===== src/rtl/inst_fetch_ctrl.sv =====
//==============================================================================
// Module   : inst_fetch_ctrl
// Purpose  : Fetch sequencer: owns the PC, drives the instruction ROM address and
//            registers fetched instructions into a valid/ready IR for decode.
//            Optional macro FETCH_PERF_CNT_EN adds fetch/stall/flush counters.
// Revision : 1.0 - initial release
//==============================================================================
`default_nettype none
`timescale 1ns/1ps

module inst_fetch_ctrl #(
    parameter logic [15:0] RESET_PC    = 16'h0000,
    parameter logic [3:0]  HALT_OPCODE = 4'b1110
) (
    input  logic        clk,
    input  logic        reset,
    input  logic        start,
    output logic [15:0] inst_addr,
    input  logic [9:0]  inst_data,
    output logic [9:0]  ir,
    output logic [15:0] ir_pc,
    output logic        ir_valid,
    input  logic        ir_ready,
    input  logic        redirect_valid,
    input  logic [15:0] redirect_target,
    output logic        halted,
    output logic        busy
`ifdef FETCH_PERF_CNT_EN
    ,
    output logic [31:0] fetch_count,
    output logic [31:0] stall_count,
    output logic [15:0] flush_count
`endif
);

    typedef enum logic [1:0] {
        IDLE   = 2'd0,
        FETCH  = 2'd1,
        HALTED = 2'd2
    } state_t;

    state_t      state_q, state_d;
    logic [15:0] pc_q, pc_d;
    logic [9:0]  ir_q, ir_d;
    logic [15:0] ir_pc_q, ir_pc_d;
    logic        ir_valid_q, ir_valid_d;

    logic        capture;
    logic        flush;
    logic        clear_cnt;

    always_comb begin
        state_d    = state_q;
        pc_d       = pc_q;
        ir_d       = ir_q;
        ir_pc_d    = ir_pc_q;
        ir_valid_d = ir_valid_q;
        capture    = 1'b0;
        flush      = 1'b0;
        clear_cnt  = 1'b0;

        case (state_q)
            IDLE: begin
                if (start) begin
                    pc_d      = RESET_PC;
                    state_d   = FETCH;
                    clear_cnt = 1'b1;
                end else if (ir_valid_q && ir_ready) begin
                    ir_valid_d = 1'b0;
                end
            end

            FETCH: begin
                // Redirect beats both capture and stall; the target is fetched next cycle.
                if (redirect_valid) begin
                    flush      = ir_valid_q;
                    ir_valid_d = 1'b0;
                    pc_d       = redirect_target;
                end else if (!ir_valid_q || ir_ready) begin
                    capture    = 1'b1;
                    ir_d       = inst_data;
                    ir_pc_d    = pc_q;
                    ir_valid_d = 1'b1;
                    if (inst_data[9:6] == HALT_OPCODE) begin
                        state_d = HALTED;
                    end else begin
                        pc_d = pc_q + 16'd1;
                    end
                end
            end

            HALTED: begin
                if (redirect_valid) begin
                    flush      = ir_valid_q;
                    ir_valid_d = 1'b0;
                    pc_d       = redirect_target;
                    state_d    = FETCH;
                end else if (start) begin
                    ir_valid_d = 1'b0;
                    pc_d       = RESET_PC;
                    state_d    = FETCH;
                    clear_cnt  = 1'b1;
                end else if (ir_valid_q && ir_ready) begin
                    ir_valid_d = 1'b0;
                end
            end

            default: begin
                state_d = IDLE;
            end
        endcase
    end

    always_ff @(posedge clk or posedge reset) begin
        if (reset) begin
            state_q    <= IDLE;
            pc_q       <= RESET_PC;
            ir_q       <= 10'b0;
            ir_pc_q    <= 16'b0;
            ir_valid_q <= 1'b0;
        end else begin
            state_q    <= state_d;
            pc_q       <= pc_d;
            ir_q       <= ir_d;
            ir_pc_q    <= ir_pc_d;
            ir_valid_q <= ir_valid_d;
        end
    end

    assign inst_addr = pc_q;
    assign ir        = ir_q;
    assign ir_pc     = ir_pc_q;
    assign ir_valid  = ir_valid_q;
    assign halted    = (state_q == HALTED);
    assign busy      = (state_q == FETCH);

`ifdef FETCH_PERF_CNT_EN
    logic [31:0] fetch_count_q, fetch_count_d;
    logic [31:0] stall_count_q, stall_count_d;
    logic [15:0] flush_count_q, flush_count_d;
    logic        stall;

    assign stall = (state_q == FETCH) && ir_valid_q && !ir_ready;

    // Saturating counters; clear only when a start is actually acted upon.
    always_comb begin
        fetch_count_d = fetch_count_q;
        stall_count_d = stall_count_q;
        flush_count_d = flush_count_q;
        if (clear_cnt) begin
            fetch_count_d = 32'd0;
            stall_count_d = 32'd0;
            flush_count_d = 16'd0;
        end else begin
            if (capture && (fetch_count_q != 32'hFFFF_FFFF)) begin
                fetch_count_d = fetch_count_q + 32'd1;
            end
            if (stall && (stall_count_q != 32'hFFFF_FFFF)) begin
                stall_count_d = stall_count_q + 32'd1;
            end
            if (flush && (flush_count_q != 16'hFFFF)) begin
                flush_count_d = flush_count_q + 16'd1;
            end
        end
    end

    always_ff @(posedge clk or posedge reset) begin
        if (reset) begin
            fetch_count_q <= 32'd0;
            stall_count_q <= 32'd0;
            flush_count_q <= 16'd0;
        end else begin
            fetch_count_q <= fetch_count_d;
            stall_count_q <= stall_count_d;
            flush_count_q <= flush_count_d;
        end
    end

    assign fetch_count = fetch_count_q;
    assign stall_count = stall_count_q;
    assign flush_count = flush_count_q;
`endif

endmodule

`default_nettype wire


===== config.mk =====
export PLATFORM = ihp-sg13g2
export DESIGN_NAME = inst_fetch_ctrl
export DESIGN_NICKNAME = d
export VERILOG_FILES = /design/src/rtl/inst_fetch_ctrl.sv
export SDC_FILE = /design/constraint.sdc
export NUM_CORES = 1
export LEC_CHECK = 0
export ABC_AREA = 1
export BUFFER_PORTS_ARGS = -buffer_cell sg13g2_buf_1
export CORE_MARGIN = 35
export CORE_UTILIZATION = 40
export CTS_CLUSTER_DIAMETER = 80
export CTS_CLUSTER_SIZE = 7
export DETAILED_ROUTE_END_ITERATION = 10
export HOLD_SLACK_MARGIN = 0.1
export PLACE_DENSITY = 0.66
export SLEW_MARGIN = 20
export SYNTH_ARGS = -nofsm -noshare
export SYNTH_HDL_FRONTEND = slang
export SYNTH_SLANG_ARGS = --single-unit

===== constraint.sdc =====
create_clock -name clk -period 2.8 [get_ports clk]
set_input_delay 0.42 -clock clk [delete_from_list [all_inputs] [get_ports clk]]
set_output_delay 0.42 -clock clk [all_outputs]
set_load 0.05 [all_outputs]

==> results of run 1 <==
cell families (layout without fill, tap and decap cells):
logic type,after synthesis,in the layout,share of synthesized area
AOI/OAI and AO/OA,59,59,0.155
xor gates and xnor gates,1,1,0.00373
DFF,45,45,0.567
muxes,12,12,0.0564
and+or+nand+nor,75,75,0.161
buffers and inverters,38,134,0.0569
path summary, 6_finish.rpt:
check | from | to | slack [ns] | depth (start not counted)
worst max-delay path | state_q[0]$_DFFE_PP0P_ | inst_addr[10]$_DFFE_PP0P_ | 0.92 | 12
worst min-delay path | ir_pc[13]$_DFFE_PP0P_ | ir_pc[13]$_DFFE_PP0P_ | 0.29 | 2
worst max register to register | state_q[0]$_DFFE_PP0P_ | inst_addr[10]$_DFFE_PP0P_ | 0.92 | 12
worst min register to register | ir_pc[13]$_DFFE_PP0P_ | ir_pc[13]$_DFFE_PP0P_ | 0.29 | 2
max in group asynchronous | reset | ir_pc[8]$_DFFE_PP0P_ | 1.77 | 4
min in group asynchronous | reset | ir[0]$_DFFE_PP0P_ | 0.48 | 2
registers in the layout, summed over array words and instances (netlist names):
signal	count
inst_addr	16
ir_pc	16
ir	10
state_q	2
ir_valid	1
cell type report:
type | instances | area share
sequential | 45 | 0.474
clock buffer | 9 | 0.0281
clock inverter | 3 | 0.00351
inverter | 31 | 0.0367
timing repair buffer | 91 | 0.142
multi-input combinational | 147 | 0.315
power groups by stage:
stage	Clock, mW	Combinational (mW)	Sequential, mW
global placement	0	1.17	1.39
detailed placement	0	1.18	1.39
global route	0.293	1.26	1.40
floorplan	0	0.429	1.80
finish	0.262	1.15	1.38
CTS	0.269	1.18	1.38
worst reg2reg max path, stage delays in order, from the launching register on:
cell	delay, ns
dfrbpq_1	0.20
inv_1	0.06
nor2_1	0.19
inv_1	0.13
nor2_1	0.28
nand2_1	0.10
nand2_1	0.12
buf_1	0.17
nor2_1	0.07
inv_1	0.17
a22oi_1	0.11
nor2b_1	0.07
a21o_1	0.08
cell usage after synthesis:
| master | instances |
|---|---|
| a21o_1 | 2 |
| a21oi_1 | 8 |
| a21oi_2 | 1 |
| a221oi_1 | 5 |
| a22oi_1 | 15 |
| and2_1 | 1 |
| buf_1 | 7 |
| dfrbpq_1 | 45 |
| inv_1 | 30 |
| inv_2 | 1 |
| mux2_1 | 11 |
| mux2_2 | 1 |
| nand2_1 | 33 |
| nand2_2 | 2 |
| nand2b_1 | 2 |
| nand3_1 | 11 |
| nand3b_1 | 1 |
| nand4_1 | 2 |
| nor2_1 | 14 |
| nor2b_1 | 2 |
| nor3_1 | 4 |
| nor3_2 | 3 |
| o21ai_1 | 28 |
| xor2_1 | 1 |
through the flow:
step,instance area (sq um),instances
global placement,4500,314
finish,4650,326
CTS,4650,326
detailed placement,4500,314
global route,4650,326
floorplan,3890,230
metal layers:
metal	share of wire	wire, microns
Metal5	0	0
Metal2	0.57	5630
Metal3	0.41	4090
Metal4	0.013	130
==> impl_metrics.toml, run 1 <==
[sta]
fmax_mhz = 533
fin_worst_skew_ns = 0.00536
fin_tns_setup_ns = 0
rsz0062_at_grt = "false"
tightest_slew_ns = 0.352
fin_hold_ws_ns = 0.290
hold_viol_final = 0
setup_viol = 0
slew_headroom = 0.860
fanout_violations = 0
fin_ws_ns = 0.924
period_needed_ns = 1.88
report.final.slew_viol_count = 0
min_period_over_period = 0.670

[global_routing]
grt_pass1_vias = 1980
antenna_found_initial = 0
metal4_usage = 0
gr-usage-metal2 = 0.126
grt_pass1_wl_mm = 14.6
track_usage = 0.0472
grt_use_metal3 = 0.0690
grt-busiest-layer = "Metal2"
grt_max_degree = 9
grt_overflow = 0

[pwr]
intPower_mw = 1.68
power_switching_mw = 1.11
p_sw_frac = 0.399
clkPwrFrac = 0.094
ir_drop_mv = 4.19
power_mw = 2.79
combPwrFrac = 0.413
powerDensity_nw_per_um2 = 601
sequentialPowerShare = 0.493
p_leak_nw = 305

[route]
vias = 1935
drc = 0
vias_per_cell = 5.94
wl_per_cell_microns = 30.2
drt-total-wl_mm = 9.85
drt_iter0_markers = 74
drt_first_pass_iters = 4
ant_nets = 0

[clock_tree]
cts_resized = 0
numCtsBuffers = 9
h-tree-depth = 3
ctsRootBufferMaster = "buf_4"
cts_setup_buffers = 0
clk_latency_ns = 0.23
hold_buffers = 0
clkSlewWorstSetupHoldPaths_ns = 0.05
cts_tree = "done"
cts.sinks = 45
clockBufferDepth = 2

[setup_path]
path_delay_family = "simple AND/OR/NAND/NOR gates"
crit_type = "reg -> reg"
cp_slowest_cell = "nor2_1"
worst-path-buf-inv = 4
cp_cell_sequence = "inv_1 -> nor2_1 -> inv_1 -> nor2_1 -> nand2_1 -> nand2_1 -> buf_1 -> nor2_1 -> inv_1 -> a22oi_1 -> nor2b_1 -> a21o_1"
arrival_ns = 1.99
worstSetupStartpointType = "flop"
critPathMaxFanout = 8
setup.worst_path.end_class = "flop"
cp_slowest_stage_delay_ns = 0.28
required_ns = 2.91

[synthesis]
ys_seq_area_frac = 0.567
synth_nets = 261
synth-seq-cells = 45
netlist.area_leader.share = 0.567
synth_warnings = 1
ys_types = 24
postSynthCellCount = 230
synth.cell_area_sq_um = 3890
synth_top_cell_by_area = "dfrbpq_1"
synthTopCellsByArea = "dfrbpq_1, o21ai_1, nand2_1, mux2_1, inv_1"
synth.avg_cell_area_sq_um = 16.9

[finish]
multi_input_comb_area_sq_um = 1460
drive_gt1_frac = 0.0521
final_common_cell = "buf_1"
regArea_sq_um = 2200
post-route-util = 0.500
final_cell_mix = "buf_1, dfrbpq_1, inv_1, nand2_1, o21ai_1"
diodes = 0
area_growth_pct = 19.4
n_fill_cell = 572
final_nets = 356

[die]
rows = 25
die_y_microns = 169
die_area_sq_um = 28400
pin_count = 76
core_sq_um = 9300
die_w_microns = 169
initial_core_util = 0.418
taps = 0

[placed_design]
place_ws_ns = 0.919
globalplace.congestion = 0.492
portBuffers = 75
hpwl_mm = 8.27

[worst_hold_path]
min_path_type = "reg -> reg"

[run]
drv_cap = 0

[status]
status = "completed"
No activity file was read; power rests on OpenSTA's default activity.
==> run 2: changes to the inputs <==
Clock period 2.8 ns to 1.9 ns, I/O delays scaled along.
==> run 2 against run 1 <==
Clock power is 47% higher. Clock-buffer cell count stayed put. Combinational power is 50% higher. Fmax is 9.7% higher. Setup slack worse by 0.73 ns. Register-to-register slack worse by 0.73 ns. Die area stayed put. Design area is 1.2% higher. Hold slack worse by 0.072 ns. Via count is 3.0% higher. Critical endpoint is now inst_addr[14]$_DFFE_PP0P_. Highest routed layer is now Metal5.
==> impl_metrics.toml, run 2 (same netlist as run 1, synthesis figures left out) <==
[run]
drv_cap = 0

[finish]
final_nets = 362
final_common_cell = "buf_1"
drive_gt1_frac = 0.0602
final_cell_mix = "buf_1, dfrbpq_1, inv_1, nand2_1, o21ai_1"
n_fill_cell = 575
diodes = 0
area_growth_pct = 20.8
post-route-util = 0.506

[setup_path]
critPathMaxFanout = 5
r2r-start = "inst_addr[1]$_DFFE_PP0P_"
cp_cell_sequence = "nand2_2 -> nor3_2 -> nand4_1 -> nor3_2 -> nand4_1 -> nor3_2 -> inv_1 -> nand2_1 -> nand3_1 -> a22oi_1"
crit_type = "reg -> reg"
endpoint = "inst_addr[14]$_DFFE_PP0P_"
reg2reg_depth = 10
worstSetupStartpoint = "inst_addr[1]$_DFFE_PP0P_"
worstSetupStartpointType = "flop"
path_common_cell = "nor3_2"
required_ns = 2.00
cp_slowest_stage_delay_ns = 0.25
reg2reg_slack_ns = 0.19
timing.rr.end = "inst_addr[14]$_DFFE_PP0P_"
cp_slowest_cell = "nand4_1"
setup.worst_path.end_class = "flop"
arrival_ns = 1.80

[route]
metal4_length_microns = 200
wl_metal3_mm = 4.13
vias = 1993
vias_per_cell = 6.00
ant_nets = 0
drt_first_pass_iters = 4
drt_iter0_markers = 105
metal2_length_mm = 5.63
drc = 0
wl_per_cell_microns = 30.0
drt-total-wl_mm = 9.96

[sta]
hold_viol_final = 0
fin_ws_ns = 0.190
report.final.slew_viol_count = 0
fmax_mhz = 585
fin_tns_setup_ns = 0
tightest_slew_ns = 0.402
fin_hold_ws_ns = 0.218
setup_viol = 0
fanout_violations = 0
fin_worst_skew_ns = 0.00459
rsz0062_at_grt = "false"
slew_headroom = 0.840
period_needed_ns = 1.71
min_period_over_period = 0.900

[die]
taps = 0
pin_count = 76
die_w_microns = 169
die_area_sq_um = 28400
rows = 25
initial_core_util = 0.418
die_y_microns = 169
core_sq_um = 9300

[clock_tree]
clockBufferDepth = 2
ctsRootBufferMaster = "buf_4"
clk_latency_ns = 0.23
cts_tree = "done"
clkSlewWorstSetupHoldPaths_ns = 0.05
cts.sinks = 45
numCtsBuffers = 9
h-tree-depth = 3
hold_buffers = 0

[placed_design]
place_ws_ns = 0.218
hpwl_mm = 8.22
globalplace.congestion = 0.492
portBuffers = 75

[pwr]
p_sw_frac = 0.399
ir_drop_mv = 7.13
clkPwrFrac = 0.093
sequentialPowerShare = 0.490
power_mw = 4.14
combPwrFrac = 0.416
power_switching_mw = 1.65
intPower_mw = 2.49
powerDensity_nw_per_um2 = 880
p_leak_nw = 302

[global_routing]
grt_overflow = 0
antenna_found_initial = 0
grt_pass1_vias = 2014
grt_max_degree = 9
track_usage = 0.0471
grt_pass1_wl_mm = 14.5

[status]
status = "completed"

[worst_hold_path]
min_path_type = "in -> reg"
-- run 2: worst max-delay path, delay by kind of cell, from the launching register on --
kind / cells / cell delay [ns]
flip-flops: 1 / 0.24
buffers and inverters: 1 / 0.07
AND/OR/NAND/NOR: 8 / 1.18
AO/OA/AOI/OAI: 1 / 0.09
-- run 2: repair_timing --
item	4_1_cts	5_1_grt
endpoints found under the hold margin	0	0
setup endpoints to repair	0	1
setup buffers	0	1
resized for setup	0	0
-- run 2: final cells by class --
cell class	count	area, sq um	area share
Sequential cell	45	2200	0.469
Multi-Input combinational cell	147	1460	0.311
Timing Repair Buffer	97	715	0.152
Inverter	31	171	0.0363
Clock buffer	9	131	0.0278
Clock inverter	3	16.3	0.00347
-- run 2: power groups by stage --
stage,logic [mW],clock network (mW),registers (mW)
global route,1.87,0.438,2.07
floorplan,0.632,0,2.65
CTS,1.76,0.399,2.03
global placement,1.74,0,2.04
finish,1.72,0.386,2.03
detailed placement,1.74,0,2.05
-- run 2: how the worst min path moves through the flow --
stage	start	to	slack (ns)	cells after the start
floorplan	state_q[0]$_DFFE_PP0P_	state_q[0]$_DFFE_PP0P_	0.27	1
global placement	ir_pc[10]$_DFFE_PP0P_	ir_pc[10]$_DFFE_PP0P_	0.28	2
detailed placement	ir_pc[8]$_DFFE_PP0P_	ir_pc[8]$_DFFE_PP0P_	0.28	2
CTS	redirect_target[1]	inst_addr[1]$_DFFE_PP0P_	0.20	3
global route	redirect_target[1]	inst_addr[1]$_DFFE_PP0P_	0.20	3
finish	redirect_target[1]	inst_addr[1]$_DFFE_PP0P_	0.22	3
-- run 2: through the flow --
stage,cells,area (sq um)
after floorplan,230,3890
after global placement,319,4550
after detailed placement,319,4550
after CTS,331,4690
after global routing,332,4700
final,332,4700
-- run 2: per-layer routing --
layer / vias up / track usage / part of all wire
Metal5: - / 0 / 0.00010
Metal1: 1031 / - / -
Metal3: 51 / 0.0689 / 0.41
Metal4: 2 / 0 / 0.020
Metal2: 909 / 0.126 / 0.57
==> run 3: changes to the inputs <==
Settings changed: ABC_AREA 1 to not set, PLACE_DENSITY 0.66 to not set.
==> run 3 against run 2 <==
Combinational power grew 2%. Global-route usage shrank 0.12 points. Critical path depth shrank 5. Hold slack gained 0.011 ns. Clock power grew 2%. Die area grew 5.2%. Sequential share of layout area shrank 2.3 points. Clock skew grew 0.0015 ns. Critical path type unchanged.
==> impl_metrics.toml, run 3 <==
[finish]
drive_gt1_frac = 0.0606
area_growth_pct = 16.6
diodes = 0
final_nets = 360
stdcell_area_sq_um = 4940
layout.cells.non_filler = 330
final_cell_mix = "buf_1, dfrbpq_1, mux2_1"
final_common_cell = "buf_1"

[synthesis]
synth-simple-area-share = 0.194
synth_nets = 263
ys_types = 32
postSynthCellCount = 232
synth-seq-cells = 45
ys_top_cells_by_count = "dfrbpq_1, mux2_1, o21ai_1"
ys.flop_type = "dfrbpq_1"
synth.most_common_cell = "dfrbpq_1"
synthTopCellsByArea = "dfrbpq_1, mux2_1, o21ai_1, a21oi_1, nand2_1"
synth_top_cell_by_area = "dfrbpq_1"
synth_comb_area_leader = "simple AND/OR/NAND/NOR gates"
synth_compound_area_frac = 0.114
synth.avg_cell_area_sq_um = 18.3
ys_seq_area_frac = 0.520
synth.cell_area_sq_um = 4240
synthMuxAreaShare = 0.116
synth_warnings = 1
synth_xor_area_frac = 0.00342
netlist.area_leader.share = 0.520

[route]
drt_first_pass_iters = 4
drt-total-wl_mm = 10.3
ant_nets = 0
vias_per_cell = 6.01
drc = 0
vias = 1983
drt_iter0_markers = 104
wl_per_cell_microns = 31.1

[die]
initial_core_util = 0.420
rows = 26
die_y_microns = 173
die_w_microns = 173
pin_count = 76
taps = 0
core_sq_um = 10100
die_area_sq_um = 29900

[sta]
setup_viol = 0
fmax_mhz = 708
min_period_over_period = 0.744
fin_worst_skew_ns = 0.00608
period_needed_ns = 1.41
rsz0062_at_grt = "false"
fanout_violations = 0
fin_tns_setup_ns = 0
hold_viol_final = 0
report.final.slew_viol_count = 0
slew_headroom = 0.851
tightest_slew_ns = 0.375

[clock_tree]
ctsRootBufferMaster = "buf_4"
cts_resized = 0
hold_buffers = 0
cts_tree = "done"
clk_latency_ns = 0.24
cts_setup_buffers = 0
h-tree-depth = 3
numCtsBuffers = 9
clockBufferDepth = 2
clkSlewWorstSetupHoldPaths_ns = 0.05
cts.sinks = 45

[setup_path]
worstSetupStartpoint = "inst_addr[0]$_DFFE_PP0P_"
cp_slowest_cell = "nand4_1"
setup.worst_path.end_class = "flop"
crit_type = "reg -> reg"
reg2reg_depth = 5
arrival_ns = 1.52
r2r-start = "inst_addr[0]$_DFFE_PP0P_"
reg2reg_slack_ns = 0.49
worstSetupStartpointType = "flop"
critPathMaxFanout = 8
timing.rr.end = "inst_addr[15]$_DFFE_PP0P_"
required_ns = 2.01
cp_slowest_stage_delay_ns = 0.36
cp_cell_sequence = "nand4_1 -> nor4_2 -> nand3_1 -> a21o_1 -> a22oi_1"

[worst_hold_path]
min_path_type = "in -> reg"
min_path_cells = 3
min_from = "redirect_target[6]"
hold_end = "inst_addr[6]$_DFFE_PP0P_"

[status]
status = "completed"

[global_routing]
grt_max_degree = 9
grt_pass1_vias = 2074
antenna_found_initial = 0
grt_overflow = 0
grt_pass1_wl_mm = 15.3
track_usage = 0.0459

[pwr]
powerDensity_nw_per_um2 = 872
p_leak_nw = 341
ir_drop_mv = 8.34

[placed_design]
placed_cell_area_sq_um = 4790
place_inst = 318
portBuffers = 75
hpwl_mm = 8.36
globalplace.congestion = 0.529

[run]
drv_cap = 0
-- run 3: power by group --
part | total, mW | internal (mW) | switching, mW
Clock | 0.393 | 0.179 | 0.214
Combinational | 1.76 | 0.517 | 1.24
Sequential | 2.16 | 1.90 | 0.259
Total | 4.31 | 2.59 | 1.71
-- run 3: worst max-delay path, delay by kind of cell (launching register included) --
kind	cells	cell delay (ns)
and+or+nand+nor	3	0.79
DFF	1	0.26
AOI/OAI and AO/OA	2	0.22
-- run 3: logic make-up after synthesis --
family / after synthesis
buf+inv: 25
compound gates: 49
simple gates: 85
xor+xnor: 1
mux: 27
flops: 45
-- run 3: layout make-up --
class	count	area (sq um)
clock inverter	3	16.3
multi-input combinational	162	1810
sequential	45	2200
fill	607	5150
timing repair buffer	96	697
clock buffer	9	131
inverter	15	81.6
-- run 3: how the worst max path moves through the flow --
| stage | to | slack [ns] | depth (start not counted) |
|---|---|---|---|
| 2_1_floorplan | inst_addr[0]$_DFFE_PP0P_ | 0.62 | 1 |
| 3_3_place_gp | inst_addr[8]$_DFFE_PP0P_ | 0.47 | 7 |
| 3_5_place_dp | inst_addr[7]$_DFFE_PP0P_ | 0.44 | 7 |
| 4_1_cts | inst_addr[15]$_DFFE_PP0P_ | 0.47 | 5 |
| 5_1_grt | inst_addr[15]$_DFFE_PP0P_ | 0.36 | 5 |
| 6_report | inst_addr[15]$_DFFE_PP0P_ | 0.49 | 5 |
-- run 3: stage by stage --
| stage | hold slack, ns | power, mW | utilization | worst slack (ns) |
|---|---|---|---|---|
| finish | 0.229 | 4.31 | 0.489 | 0.487 |
| global route | 0.212 | 4.54 | 0.489 | 0.362 |
| CTS | 0.221 | 4.37 | 0.489 | 0.471 |
| detailed placement | 0.309 | 3.98 | 0.475 | 0.435 |
| global placement | 0.306 | 3.95 | 0.475 | 0.468 |
| floorplan | 0.389 | 3.49 | - | 0.622 |
-- run 3: metal layers --
layer	global-route usage	wire length (microns)
Metal3	0.0737	4730
Metal4	0	190
Metal2	0.114	5340
Metal5	0	0
